==> config.mk <==
export PLATFORM = ihp-sg13g2
export DESIGN_NAME = rob_recovery_controller
export DESIGN_NICKNAME = d
export VERILOG_FILES = /design/src/rtl/rob_recovery_controller.sv
export SDC_FILE = /design/constraint.sdc
export NUM_CORES = 1
export LEC_CHECK = 0
export ABC_CLOCK_PERIOD_IN_PS = 2860
export BUFFER_PORTS_ARGS = -buffer_cell sg13g2_buf_2
export CAP_MARGIN = 20
export CORE_MARGIN = 24
export CORE_UTILIZATION = 53
export DETAILED_ROUTE_END_ITERATION = 12
export PLACE_DENSITY = 0.81
export SLEW_MARGIN = 20
export SYNTH_ARGS = -nofsm -noshare
export SYNTH_HDL_FRONTEND = slang
export SYNTH_SLANG_ARGS = --single-unit
==> constraint.sdc <==
create_clock -name clk -period 2.86 [get_ports clk]
set_input_delay 0.715 -clock clk [delete_from_list [all_inputs] [get_ports clk]]
set_output_delay 0.715 -clock clk [all_outputs]
set_load 0.01 [all_outputs]
==> src/rtl/rob_recovery_controller.sv <==
// Exception recovery sequencer: flushes ROB entries from the faulting pointer up to
// the tail, restores the ROB tail, then redirects fetch, stalling the front end throughout.
module rob_recovery_controller #(
  parameter int PTR_W = 4
) (
  input  logic             clk,
  input  logic             reset,
  input  logic             recover,
  input  logic [PTR_W-1:0] recover_rob_ptr,
  input  logic [31:0]      trap_pc,
  input  logic [PTR_W-1:0] rob_tail,
  input  logic             rob_full,
  output logic             flush_valid,
  output logic [PTR_W-1:0] flush_idx,
  output logic             tail_restore_valid,
  output logic [PTR_W-1:0] new_tail,
  output logic             pc_redirect,
  output logic [31:0]      redirect_pc,
  output logic             stall_frontend,
  output logic             busy
);

  typedef enum logic [1:0] {IDLE, FLUSH, TAIL, REDIRECT} state_t;

  localparam logic [PTR_W-1:0] PTR_ONE  = PTR_W'(1);
  localparam logic [PTR_W:0]   CNT_ONE  = (PTR_W+1)'(1);
  localparam logic [PTR_W:0]   CNT_FULL = {1'b1, {PTR_W{1'b0}}};

  state_t           state, state_nx;
  logic             recover_q;
  logic             armed;
  logic [PTR_W-1:0] ptr_q;
  logic [PTR_W-1:0] cur_q;
  logic [PTR_W-1:0] tail_q;
  logic [31:0]      pc_q;
  logic [31:0]      rpc_q;
  logic [PTR_W:0]   count_q;

  logic             accept;
  logic [PTR_W-1:0] span;
  logic [PTR_W:0]   count_init;

  always_comb begin
    // armed blocks a recover that was already high across reset release from
    // looking like a fresh rising edge; it is set once recover has been seen low.
    accept     = (state == IDLE) && recover && !recover_q && armed;
    span       = rob_tail - recover_rob_ptr;
    count_init = {1'b0, span};
    if (span == '0 && rob_full)
      count_init = CNT_FULL;
  end

  always_comb begin
    state_nx = state;
    case (state)
      IDLE:     if (accept) state_nx = (count_init == '0) ? TAIL : FLUSH;
      FLUSH:    if (count_q == CNT_ONE) state_nx = TAIL;
      TAIL:     state_nx = REDIRECT;
      REDIRECT: state_nx = IDLE;
      default:  state_nx = IDLE;
    endcase
  end

  always_ff @(posedge clk or posedge reset) begin
    if (reset) state <= IDLE;
    else       state <= state_nx;
  end

  always_ff @(posedge clk or posedge reset) begin
    if (reset) begin
      recover_q <= 1'b0;
      armed     <= 1'b0;
      ptr_q     <= '0;
      cur_q     <= '0;
      tail_q    <= '0;
      pc_q      <= '0;
      rpc_q     <= '0;
      count_q   <= '0;
    end else begin
      recover_q <= recover;
      if (!recover)
        armed <= 1'b1;

      if (accept) begin
        ptr_q   <= recover_rob_ptr;
        pc_q    <= trap_pc;
        count_q <= count_init;
        // Index/tail outputs only move when their strobe is about to assert.
        if (count_init != '0) cur_q  <= recover_rob_ptr;
        else                  tail_q <= recover_rob_ptr;
      end else if (state == FLUSH) begin
        count_q <= count_q - CNT_ONE;
        if (count_q == CNT_ONE) tail_q <= ptr_q;
        else                    cur_q  <= cur_q + PTR_ONE;
      end

      if (state == TAIL)
        rpc_q <= pc_q;
    end
  end

  assign flush_valid        = (state == FLUSH);
  assign flush_idx          = cur_q;
  assign tail_restore_valid = (state == TAIL);
  assign new_tail           = tail_q;
  assign pc_redirect        = (state == REDIRECT);
  assign redirect_pc        = rpc_q;
  assign busy               = (state != IDLE);
  assign stall_frontend     = (state != IDLE);

endmodule
==> impl_results.html, run 1 <==
<table>
<tr><th>Metric</th><th>Value</th></tr>
<tr><th colspan="2">Detailed routing</th></tr>
<tr><td>Detailed-route wire length per cell</td><td>~30 µm</td></tr>
<tr><td>Detailed-route DRC error count</td><td>0</td></tr>
<tr><td>Number of vias after detailed routing</td><td>2185</td></tr>
<tr><td>Antenna Nets Post-Route</td><td>0</td></tr>
<tr><td>Final WL</td><td>11.1 mm</td></tr>
<tr><td>Drt first pass iters</td><td>4</td></tr>
<tr><td>Starting DRT DRC Count</td><td>84</td></tr>
<tr><td>Vias per inst</td><td>5.83</td></tr>
<tr><th colspan="2">Synthesis</th></tr>
<tr><td>Syn_nets</td><td>290</td></tr>
<tr><td>Avg Inst Size Synth</td><td>approximately 26 µm²</td></tr>
<tr><td>Commonest cells in the netlist</td><td>85 x sg13g2_dfrbpq_1, 71 x sg13g2_mux2_1, 9 x sg13g2_nand2b_1</td></tr>
<tr><td>Synth area leader</td><td>sg13g2_dfrbpq_1</td></tr>
<tr><td>Flops &amp; latches, synth</td><td>85</td></tr>
<tr><td>Top flip-flop cell by instance count after synthesis</td><td>sg13g2_dfrbpq_1</td></tr>
<tr><td>Netlist cell types</td><td>24</td></tr>
<tr><td>Sequential fraction of the synthesis area</td><td>between 60% and 70%</td></tr>
<tr><td>Area of the mapped netlist</td><td>6330 µm²</td></tr>
<tr><td>Count of mapped cells out of synthesis</td><td>around 250</td></tr>
<tr><td>Most frequent cell after synthesis</td><td>sg13g2_dfrbpq_1</td></tr>
<tr><td>Share of Yosys cell area claimed by the top area cell type</td><td>65.7%</td></tr>
<tr><td>Warnings from Yosys</td><td>1</td></tr>
<tr><td>Ranking of synthesized cells by area</td><td>sg13g2_dfrbpq_1 66%, sg13g2_mux2_1 20%, sg13g2_xnor2_1 1.8%</td></tr>
<tr><th colspan="2">GRT</th></tr>
<tr><td>Total grt overflow</td><td>0</td></tr>
<tr><td>Vias in the first global route</td><td>between 2000 and 2500</td></tr>
<tr><td>Number of antenna violations at the first check in global routing</td><td>0</td></tr>
<tr><td>Largest net degree at the start of global routing</td><td>17</td></tr>
<tr><td>Global-route usage over all layers</td><td>6.34%</td></tr>
<tr><td>Wire length of the first global-routing pass</td><td>16.8 mm</td></tr>
<tr><th colspan="2">Placement</th></tr>
<tr><td>Post-Place Cell Area</td><td>7190 µm²</td></tr>
<tr><td>Worst setup slack before clock tree synthesis</td><td>906 ps</td></tr>
<tr><td>Placer Congestion</td><td>0.502</td></tr>
<tr><td>Number of buffers inserted by port buffering</td><td>88</td></tr>
<tr><td>Dpl hpwl</td><td>8.74 mm</td></tr>
<tr><th colspan="2">Power</th></tr>
<tr><td>Reported leakage power</td><td>298 nW</td></tr>
<tr><td>Power consumption</td><td>approximately 0.0043 W</td></tr>
<tr><td>Switching power as a share of total power</td><td>a little over a fifth</td></tr>
<tr><td>Internal power component</td><td>0.00341 W</td></tr>
<tr><td>Clock power frac</td><td>17.0%</td></tr>
<tr><td>Register share of total power</td><td>60.2%</td></tr>
<tr><td>Combinational share of power</td><td>22.8%</td></tr>
<tr><td>Power density over cell area</td><td>roughly 560 nW/µm²</td></tr>
<tr><td>Maximum ir drop on the vdd rail</td><td>4.19 mV</td></tr>
<tr><td>Switching component of the power</td><td>0.000899 W</td></tr>
<tr><th colspan="2">Critical path</th></tr>
<tr><td>Crit end category</td><td>primary output</td></tr>
<tr><td>Top fanout value on the critical path</td><td>6</td></tr>
<tr><td>Category of the critical setup timing path</td><td>register to primary output</td></tr>
<tr><td>Element type at the critical path start</td><td>register</td></tr>
<tr><td>Ordered list of cells on the worst path</td><td>nor2b_1, buf_2</td></tr>
<tr><td>Largest stage delay on the critical path</td><td>290 ps</td></tr>
<tr><td>Highest-delay cell along the critical path</td><td>sg13g2_nor2b_1</td></tr>
<tr><td>Worst EP arrival</td><td>1020 ps</td></tr>
<tr><td>Required @ worst endpoint</td><td>2140 ps</td></tr>
<tr><td>Depth of the worst register-to-register path</td><td>6</td></tr>
<tr><th colspan="2">STA</th></tr>
<tr><td>Setup Skew</td><td>14.0 ps</td></tr>
<tr><td>Min cycle time layout</td><td>between 1500 and 2000 ps</td></tr>
<tr><td>Measured slew at the worst slew-check pin</td><td>387 ps</td></tr>
<tr><td>Post-route setup TNS</td><td>0 ps</td></tr>
<tr><td>Maximum frequency from static timing analysis</td><td>~580 MHz</td></tr>
<tr><td>Final Hold Violating Endpoints</td><td>0</td></tr>
<tr><td>RSZ-0062 raised after global routing</td><td>no</td></tr>
<tr><td>Final worst slack</td><td>about 1100 ps</td></tr>
<tr><td>Number of max-slew violations in the final report</td><td>0</td></tr>
<tr><td>Crit share post-route</td><td>60.5%</td></tr>
<tr><td>Pins over their fanout limit</td><td>1</td></tr>
<tr><td>Final number of setup-violating endpoints</td><td>0</td></tr>
<tr><td>Worst slew margin relative to its limit</td><td>84.6%</td></tr>
<tr><th colspan="2">CTS</th></tr>
<tr><td>Insertion delay to the later sink of the worst-skew pair</td><td>~340 ps</td></tr>
<tr><td>Quantity of gates resized following cts</td><td>0</td></tr>
<tr><td>TritonCTS buffer count</td><td>17</td></tr>
<tr><td>Clk Tree Root Cell</td><td>sg13g2_buf_4</td></tr>
<tr><td>CTS clock-pin slew for the worst setup and hold paths</td><td>30 ps</td></tr>
<tr><td>Clock sinks</td><td>85</td></tr>
<tr><td>Post-CTS Setup Bufs</td><td>0</td></tr>
<tr><td>H-Tree Depth</td><td>4</td></tr>
<tr><td>Quantity of hold-fixing buffers added after cts</td><td>0</td></tr>
<tr><td>Clock tree from TritonCTS</td><td>done</td></tr>
<tr><td>CTS Buffer Depth</td><td>2</td></tr>
<tr><th colspan="2">Floorplanning</th></tr>
<tr><td>Num ports</td><td>89</td></tr>
<tr><td>Die footprint</td><td>24700 µm²</td></tr>
<tr><td>Std-Cell Core Area</td><td>around 12000 µm²</td></tr>
<tr><td>Num rows</td><td>28</td></tr>
<tr><td>Tapcell count</td><td>0</td></tr>
<tr><td>Horizontal extent of the die</td><td>between 150 and 200 µm</td></tr>
<tr><td>Initial core utilization</td><td>54.9%</td></tr>
<tr><td>Chip Height</td><td>157 µm</td></tr>
<tr><th colspan="2">Flow run</th></tr>
<tr><td>Maximum capacitance violations</td><td>0</td></tr>
<tr><th colspan="2">Run status</th></tr>
<tr><td>Result of the run</td><td>finished, violations left</td></tr>
<tr><td>Failing checks</td><td>max-fanout violations</td></tr>
<tr><th colspan="2">Hold path</th></tr>
<tr><td>WHS Path Cells</td><td>1</td></tr>
<tr><td>Class of the most critical hold timing path</td><td>register to register</td></tr>
<tr><th colspan="2">Cells and area</th></tr>
<tr><td>Area growth syn-to-layout</td><td>20.7%</td></tr>
<tr><td>Utilization after layout</td><td>66.3%</td></tr>
<tr><td>Post-route standard cell area excluding fillers</td><td>7650 µm²</td></tr>
<tr><td>Ratio of cells with drive above 1 in the final layout</td><td>between 20 and 30%</td></tr>
<tr><td>Net count of the finished layout</td><td>410</td></tr>
<tr><td>Count of antenna diodes in the layout</td><td>0</td></tr>
</table>
-- worst paths after layout --
kind                                from            endpoint  slack [ps]
worst min register to register     armed               armed         290
max in group asynchronous          reset     redirect_pc[24]        1470
min in group asynchronous          reset     redirect_pc[19]         740
worst max register to register  state[0]        flush_idx[0]        1330
worst min-delay path               armed               armed         290
worst max-delay path            state[1]  tail_restore_valid        1130
-- critical path: cells and delay by family, from the launching register on --
family        cells  cell delay, ps
simple gates      1             290
flops             1             220
buf+inv           1             160
-- power by group through the flow --
| stage | registers [W] | logic, W | clock network [W] |
|---|---|---|---|
| floorplan | 0.00262 | 0.000585 | 0 |
| global placement | 0.00260 | 0.000973 | 0 |
| detailed placement | 0.00262 | 0.00101 | 0 |
| CTS | 0.00260 | 0.00101 | 0.000751 |
| global route | 0.00265 | 0.00109 | 0.000807 |
| finish | 0.00260 | 0.000983 | 0.000734 |
-- layer usage --
metal	global-route usage [%]	vias to the layer above	wire length, µm
Metal3	10.3	14	5220
Metal4	0	0	57
Metal1	-	1176	-
Metal2	15.7	995	5850
Metal5	0	-	0
-- per-stage QoR --
step / cells / hold slack [ps]
2_1_floorplan: 246 / 262
3_3_place_gp: 347 / 274
3_5_place_dp: 347 / 283
4_1_cts: 375 / 294
5_1_grt: 375 / 303
6_report: 375 / 290
-- kinds of logic (layout without fill, tap and decap cells) --
logic type | after synthesis | count (layout) | share of synthesized area, %
flops | 85 | 85 | 65.7
compound gates | 22 | 22 | 3.44
xor+xnor | 9 | 9 | 2.06
simple gates | 43 | 43 | 6.19
buf+inv | 16 | 145 | 2.23
mux | 71 | 71 | 20.3
-- flip-flops by register name (all words and copies together) (netlist names) --
register and flops:
armed 1, count_q 5, flush_idx 4, new_tail 4
pc_q 32, ptr_q 4, recover_q 1, redirect_pc 32
state 2
-- area by class of cell --
type | instances | area, µm²
fillers | 530 | 3890
inverters | 6 | 32.7
multi-input cells | 145 | 2030
flip-flops and latches | 85 | 4160
clock inverters | 11 | 59.9
repair buffers | 111 | 969
clock buffers | 17 | 392
-- cell usage in the layout (no fill, tap or decap), drive strengths merged --
cell,synthesis,final
and3,1,1
nor2,7,7
buf,10,128
or3,1,1
inv,6,17
nand3b,4,4
nor3,4,4
nor2b,6,6
a21oi,9,9
nand2b,9,9
xor2,1,1
mux2,71,71
or2,2,2
xnor2,8,8
a221oi,1,1
dfrbpq,85,85
and2,3,3
a22oi,4,4
nand4,1,1
nand2,5,5
o21ai,8,8
Note: power is estimated with default switching activity, not from simulation.
==> run 2, diff against run 1 <==
--- a/config.mk
+++ b/config.mk
@@ -5,13 +5,14 @@
 export SDC_FILE = /design/constraint.sdc
 export NUM_CORES = 1
 export LEC_CHECK = 0
-export ABC_CLOCK_PERIOD_IN_PS = 2860
+export ABC_AREA = 1
+export ABC_CLOCK_PERIOD_IN_PS = 1680
 export BUFFER_PORTS_ARGS = -buffer_cell sg13g2_buf_2
 export CAP_MARGIN = 20
 export CORE_MARGIN = 24
-export CORE_UTILIZATION = 53
+export CORE_UTILIZATION = 54
 export DETAILED_ROUTE_END_ITERATION = 12
-export PLACE_DENSITY = 0.81
+export PLACE_DENSITY = 0.82
 export SLEW_MARGIN = 20
 export SYNTH_ARGS = -nofsm -noshare
 export SYNTH_HDL_FRONTEND = slang
==> constraint.sdc (replaced) <==
create_clock -name clk -period 1.68 [get_ports clk]
set_input_delay 0.42 -clock clk [delete_from_list [all_inputs] [get_ports clk]]
set_output_delay 0.42 -clock clk [all_outputs]
set_load 0.01 [all_outputs]
==> impl_results.html, run 2 <==
<table>
<tr><th>Metric</th><th>Value</th></tr>
<tr><th colspan="2">Synthesis</th></tr>
<tr><td>Synth area leader</td><td>sg13g2_dfrbpq_1</td></tr>
<tr><td>Count of mapped cells out of synthesis</td><td>328 (+33%)</td></tr>
<tr><td>Area of the mapped netlist</td><td>6600 µm² (+4.3%)</td></tr>
<tr><td>Syn_nets</td><td>372 (+28%)</td></tr>
<tr><td>Warnings from Yosys</td><td>1 (unchanged)</td></tr>
<tr><td>Avg Inst Size Synth</td><td>20.1 µm² (-22%)</td></tr>
<tr><td>Netlist cell types</td><td>25 (+4.2%)</td></tr>
<tr><td>Share of Yosys cell area claimed by the top area cell type</td><td>63.0% (-2.7 points)</td></tr>
<tr><td>Sequential fraction of the synthesis area</td><td>63.0% (-2.7 points)</td></tr>
<tr><td>Ranking of synthesized cells by area</td><td>sg13g2_dfrbpq_1 63%, sg13g2_mux2_1 13%, sg13g2_nand2_1 5.7%</td></tr>
<tr><td>Top flip-flop cell by instance count after synthesis</td><td>sg13g2_dfrbpq_1</td></tr>
<tr><td>Flops &amp; latches, synth</td><td>85 (unchanged)</td></tr>
<tr><td>Commonest cells in the netlist</td><td>85 x sg13g2_dfrbpq_1, 52 x sg13g2_nand2_1, 46 x sg13g2_mux2_1</td></tr>
<tr><td>Most frequent cell after synthesis</td><td>sg13g2_dfrbpq_1</td></tr>
<tr><th colspan="2">Power</th></tr>
<tr><td>Power density over cell area</td><td>925 nW/µm² (+64%)</td></tr>
<tr><td>Switching component of the power</td><td>0.00168 W (+87%)</td></tr>
<tr><td>Combinational share of power</td><td>24.3% (+1.5 points)</td></tr>
<tr><td>Switching power as a share of total power</td><td>22.7% (+1.9 points)</td></tr>
<tr><td>Internal power component</td><td>0.00573 W (+68%)</td></tr>
<tr><td>Reported leakage power</td><td>286 nW (-4.0%)</td></tr>
<tr><td>Maximum ir drop on the vdd rail</td><td>6.85 mV (+63%)</td></tr>
<tr><td>Clock power frac</td><td>16.7% (-0.3 points)</td></tr>
<tr><td>Register share of total power</td><td>59.0% (-1.2 points)</td></tr>
<tr><th colspan="2">STA</th></tr>
<tr><td>Worst slew margin relative to its limit</td><td>90.7% (+6.2 points)</td></tr>
<tr><td>Post-route setup TNS</td><td>0 ps (unchanged)</td></tr>
<tr><td>Final Hold Violating Endpoints</td><td>0 (unchanged)</td></tr>
<tr><td>Maximum frequency from static timing analysis</td><td>737 MHz</td></tr>
<tr><td>Crit share post-route</td><td>80.7%</td></tr>
<tr><td>RSZ-0062 raised after global routing</td><td>no</td></tr>
<tr><td>Min cycle time layout</td><td>1360 ps</td></tr>
<tr><td>Pins over their fanout limit</td><td>1 (unchanged)</td></tr>
<tr><td>Measured slew at the worst slew-check pin</td><td>232 ps (-154 ps)</td></tr>
<tr><td>Final number of setup-violating endpoints</td><td>0 (unchanged)</td></tr>
<tr><td>Number of max-slew violations in the final report</td><td>0 (unchanged)</td></tr>
<tr><td>Setup Skew</td><td>1.81 ps (-12.2 ps)</td></tr>
<tr><th colspan="2">Detailed routing</th></tr>
<tr><td>Detailed-route wire length per cell</td><td>25.3 µm (-15%)</td></tr>
<tr><td>Uppermost layer routed</td><td>Metal4</td></tr>
<tr><td>Metal4 wirelength from detailed routing</td><td>118 µm (+110%)</td></tr>
<tr><td>Routed wl Metal3</td><td>5.37 mm (+2.9%)</td></tr>
<tr><td>Wl on Metal2</td><td>6.28 mm (+7.3%)</td></tr>
<tr><td>Antenna Nets Post-Route</td><td>0 (unchanged)</td></tr>
<tr><td>Final WL</td><td>11.8 mm (+5.8%)</td></tr>
<tr><td>Drt first pass iters</td><td>4 (unchanged)</td></tr>
<tr><td>Vias per inst</td><td>5.60 (-3.8%)</td></tr>
<tr><td>Starting DRT DRC Count</td><td>127 (+51%)</td></tr>
<tr><td>Number of vias after detailed routing</td><td>2606 (+19%)</td></tr>
<tr><td>Detailed-route DRC error count</td><td>0 (unchanged)</td></tr>
<tr><th colspan="2">Floorplanning</th></tr>
<tr><td>Num rows</td><td>28 (unchanged)</td></tr>
<tr><td>Std-Cell Core Area</td><td>11700 µm² (+1.3%)</td></tr>
<tr><td>Horizontal extent of the die</td><td>159 µm (+0.81%)</td></tr>
<tr><td>Initial core utilization</td><td>56.5% (+1.6 points)</td></tr>
<tr><td>Chip Height</td><td>159 µm (+0.81%)</td></tr>
<tr><td>Tapcell count</td><td>0 (unchanged)</td></tr>
<tr><td>Die footprint</td><td>25200 µm² (+1.6%)</td></tr>
<tr><td>Num ports</td><td>89 (unchanged)</td></tr>
<tr><th colspan="2">Critical path</th></tr>
<tr><td>Top fanout value on the critical path</td><td>7 (+1)</td></tr>
<tr><td>Worst reg2reg setup slack</td><td>430 ps (-900 ps)</td></tr>
<tr><td>Required @ worst endpoint</td><td>1260 ps (-880 ps)</td></tr>
<tr><td>Critical path origin</td><td>state[0]</td></tr>
<tr><td>Critical path destination</td><td>flush_valid</td></tr>
<tr><td>Worst r2r dst</td><td>pc_q[0]</td></tr>
<tr><td>Depth of the worst register-to-register path</td><td>7 (+1)</td></tr>
<tr><td>Worst EP arrival</td><td>940 ps (-80 ps)</td></tr>
<tr><td>Element type at the critical path start</td><td>register</td></tr>
<tr><td>Category of the critical setup timing path</td><td>register to primary output</td></tr>
<tr><td>RR Startpoint</td><td>state[1]</td></tr>
<tr><td>Crit end category</td><td>primary output</td></tr>
<tr><th colspan="2">CTS</th></tr>
<tr><td>Post-CTS Setup Bufs</td><td>0 (unchanged)</td></tr>
<tr><td>Clock sinks</td><td>85 (unchanged)</td></tr>
<tr><td>CTS clock-pin slew for the worst setup and hold paths</td><td>30 ps (about the same)</td></tr>
<tr><td>Quantity of hold-fixing buffers added after cts</td><td>0 (unchanged)</td></tr>
<tr><td>TritonCTS buffer count</td><td>17 (unchanged)</td></tr>
<tr><td>CTS Buffer Depth</td><td>2 (unchanged)</td></tr>
<tr><td>Clock tree from TritonCTS</td><td>done</td></tr>
<tr><td>Quantity of gates resized following cts</td><td>0 (unchanged)</td></tr>
<tr><td>Insertion delay to the later sink of the worst-skew pair</td><td>330 ps (about the same)</td></tr>
<tr><td>H-Tree Depth</td><td>4 (unchanged)</td></tr>
<tr><td>Clk Tree Root Cell</td><td>sg13g2_buf_4</td></tr>
<tr><th colspan="2">Cells and area</th></tr>
<tr><td>Sequential Area</td><td>4160 µm² (unchanged)</td></tr>
<tr><td>Count of antenna diodes in the layout</td><td>0 (unchanged)</td></tr>
<tr><td>Area of the multi-input gates</td><td>2160 µm² (+6.7%)</td></tr>
<tr><td>Post-route standard cell area excluding fillers</td><td>8020 µm² (+4.9%)</td></tr>
<tr><td>Area growth syn-to-layout</td><td>21.4%</td></tr>
<tr><td>Filler Cell Count</td><td>536 (+1.1%)</td></tr>
<tr><td>Most used cells in the layout excluding fill and tap cells</td><td>93 x sg13g2_buf_2, 85 x sg13g2_dfrbpq_1, 52 x sg13g2_nand2_1</td></tr>
<tr><td>Most common library cell in the layout ignoring fill and taps</td><td>sg13g2_buf_2</td></tr>
<tr><td>Net count of the finished layout</td><td>500 (+22%)</td></tr>
<tr><td>Ratio of cells with drive above 1 in the final layout</td><td>25.2% (-3.6 points)</td></tr>
<tr><th colspan="2">Run status</th></tr>
<tr><td>Failing checks</td><td>max-fanout violations</td></tr>
<tr><td>Result of the run</td><td>finished, violations left</td></tr>
<tr><th colspan="2">Placement</th></tr>
<tr><td>Placer Congestion</td><td>0.520 (+3.7%)</td></tr>
<tr><td>Dpl hpwl</td><td>9.48 mm (+8.5%)</td></tr>
<tr><td>Post-Place Cell Area</td><td>7570 µm² (+5.2%)</td></tr>
<tr><td>Number of buffers inserted by port buffering</td><td>88 (unchanged)</td></tr>
<tr><th colspan="2">GRT</th></tr>
<tr><td>Largest net degree at the start of global routing</td><td>17 (unchanged)</td></tr>
<tr><td>Wire length of the first global-routing pass</td><td>18.7 mm (+12%)</td></tr>
<tr><td>Number of antenna violations at the first check in global routing</td><td>0 (unchanged)</td></tr>
<tr><td>Global-route usage over all layers</td><td>6.59% (+0.24 points)</td></tr>
<tr><td>Total grt overflow</td><td>0 (unchanged)</td></tr>
<tr><td>Vias in the first global route</td><td>2817 (+16%)</td></tr>
<tr><th colspan="2">Flow run</th></tr>
<tr><td>Maximum capacitance violations</td><td>0 (unchanged)</td></tr>
<tr><th colspan="2">Hold path</th></tr>
<tr><td>Class of the most critical hold timing path</td><td>input port to register</td></tr>
</table>
-- run 2: final cells by class --
| class | count | area share (%) |
|---|---|---|
| flip-flops and latches | 85 | 51.9 |
| multi-input cells | 198 | 27.0 |
| repair buffers | 122 | 13.2 |
| clock buffers | 17 | 4.89 |
| inverters | 32 | 2.22 |
| clock inverters | 11 | 0.747 |
-- run 2: kinds of logic (layout without fill, tap and decap cells) --
group | count (synthesis) | count (layout) | synth area share, %
simple gates | 104 | 104 | 12.8
buf+inv | 45 | 182 | 4.18
xor+xnor | 7 | 7 | 1.54
flops | 85 | 85 | 63.0
compound gates | 41 | 41 | 5.80
mux | 46 | 46 | 12.6
-- run 2: critical path: stages (launching register included) --
cell and delay (ps):
sg13g2_dfrbpq_1 190, sg13g2_inv_1 50, sg13g2_nor2_1 80, sg13g2_buf_1 160
sg13g2_buf_2 130
-- run 2: metrics by stage --
stage                     total power [W]  std cells  worst slack [ps]  util, %  hold WS, ps
final                             0.00742        465               324     68.6          187
after global routing              0.00783        465               223     68.6          151
after CTS                         0.00750        465               300     68.6          172
after floorplan                   0.00546        328               311        -          259
after global placement            0.00615        437               158     64.8          271
after detailed placement          0.00624        437               136     64.8          278
-- run 2: worst min-delay path by stage --
stage | slack, ps | cells past startpoint | endpoint | startpoint
after floorplan | 260 | 2 | armed | armed
after global placement | 270 | 2 | armed | armed
after detailed placement | 280 | 2 | new_tail[1] | new_tail[1]
after CTS | 170 | 1 | recover_q | recover
after global routing | 150 | 1 | recover_q | recover
final | 190 | 1 | recover_q | recover
-- run 2: power by group through the flow --
stage          combinational (W)  clock, W  sequential, W
2_1_floorplan            0.00104         0        0.00443
3_3_place_gp             0.00176         0        0.00438
3_5_place_dp             0.00182         0        0.00442
4_1_cts                  0.00184   0.00127        0.00439
5_1_grt                  0.00201   0.00135        0.00447
6_report                 0.00180   0.00124        0.00438
-- run 2: metal layers --
layer,GRT usage [%],vias up
Metal4,0,0
Metal1,-,1422
Metal2,16.3,1155
Metal3,10.7,29
Metal5,0,-
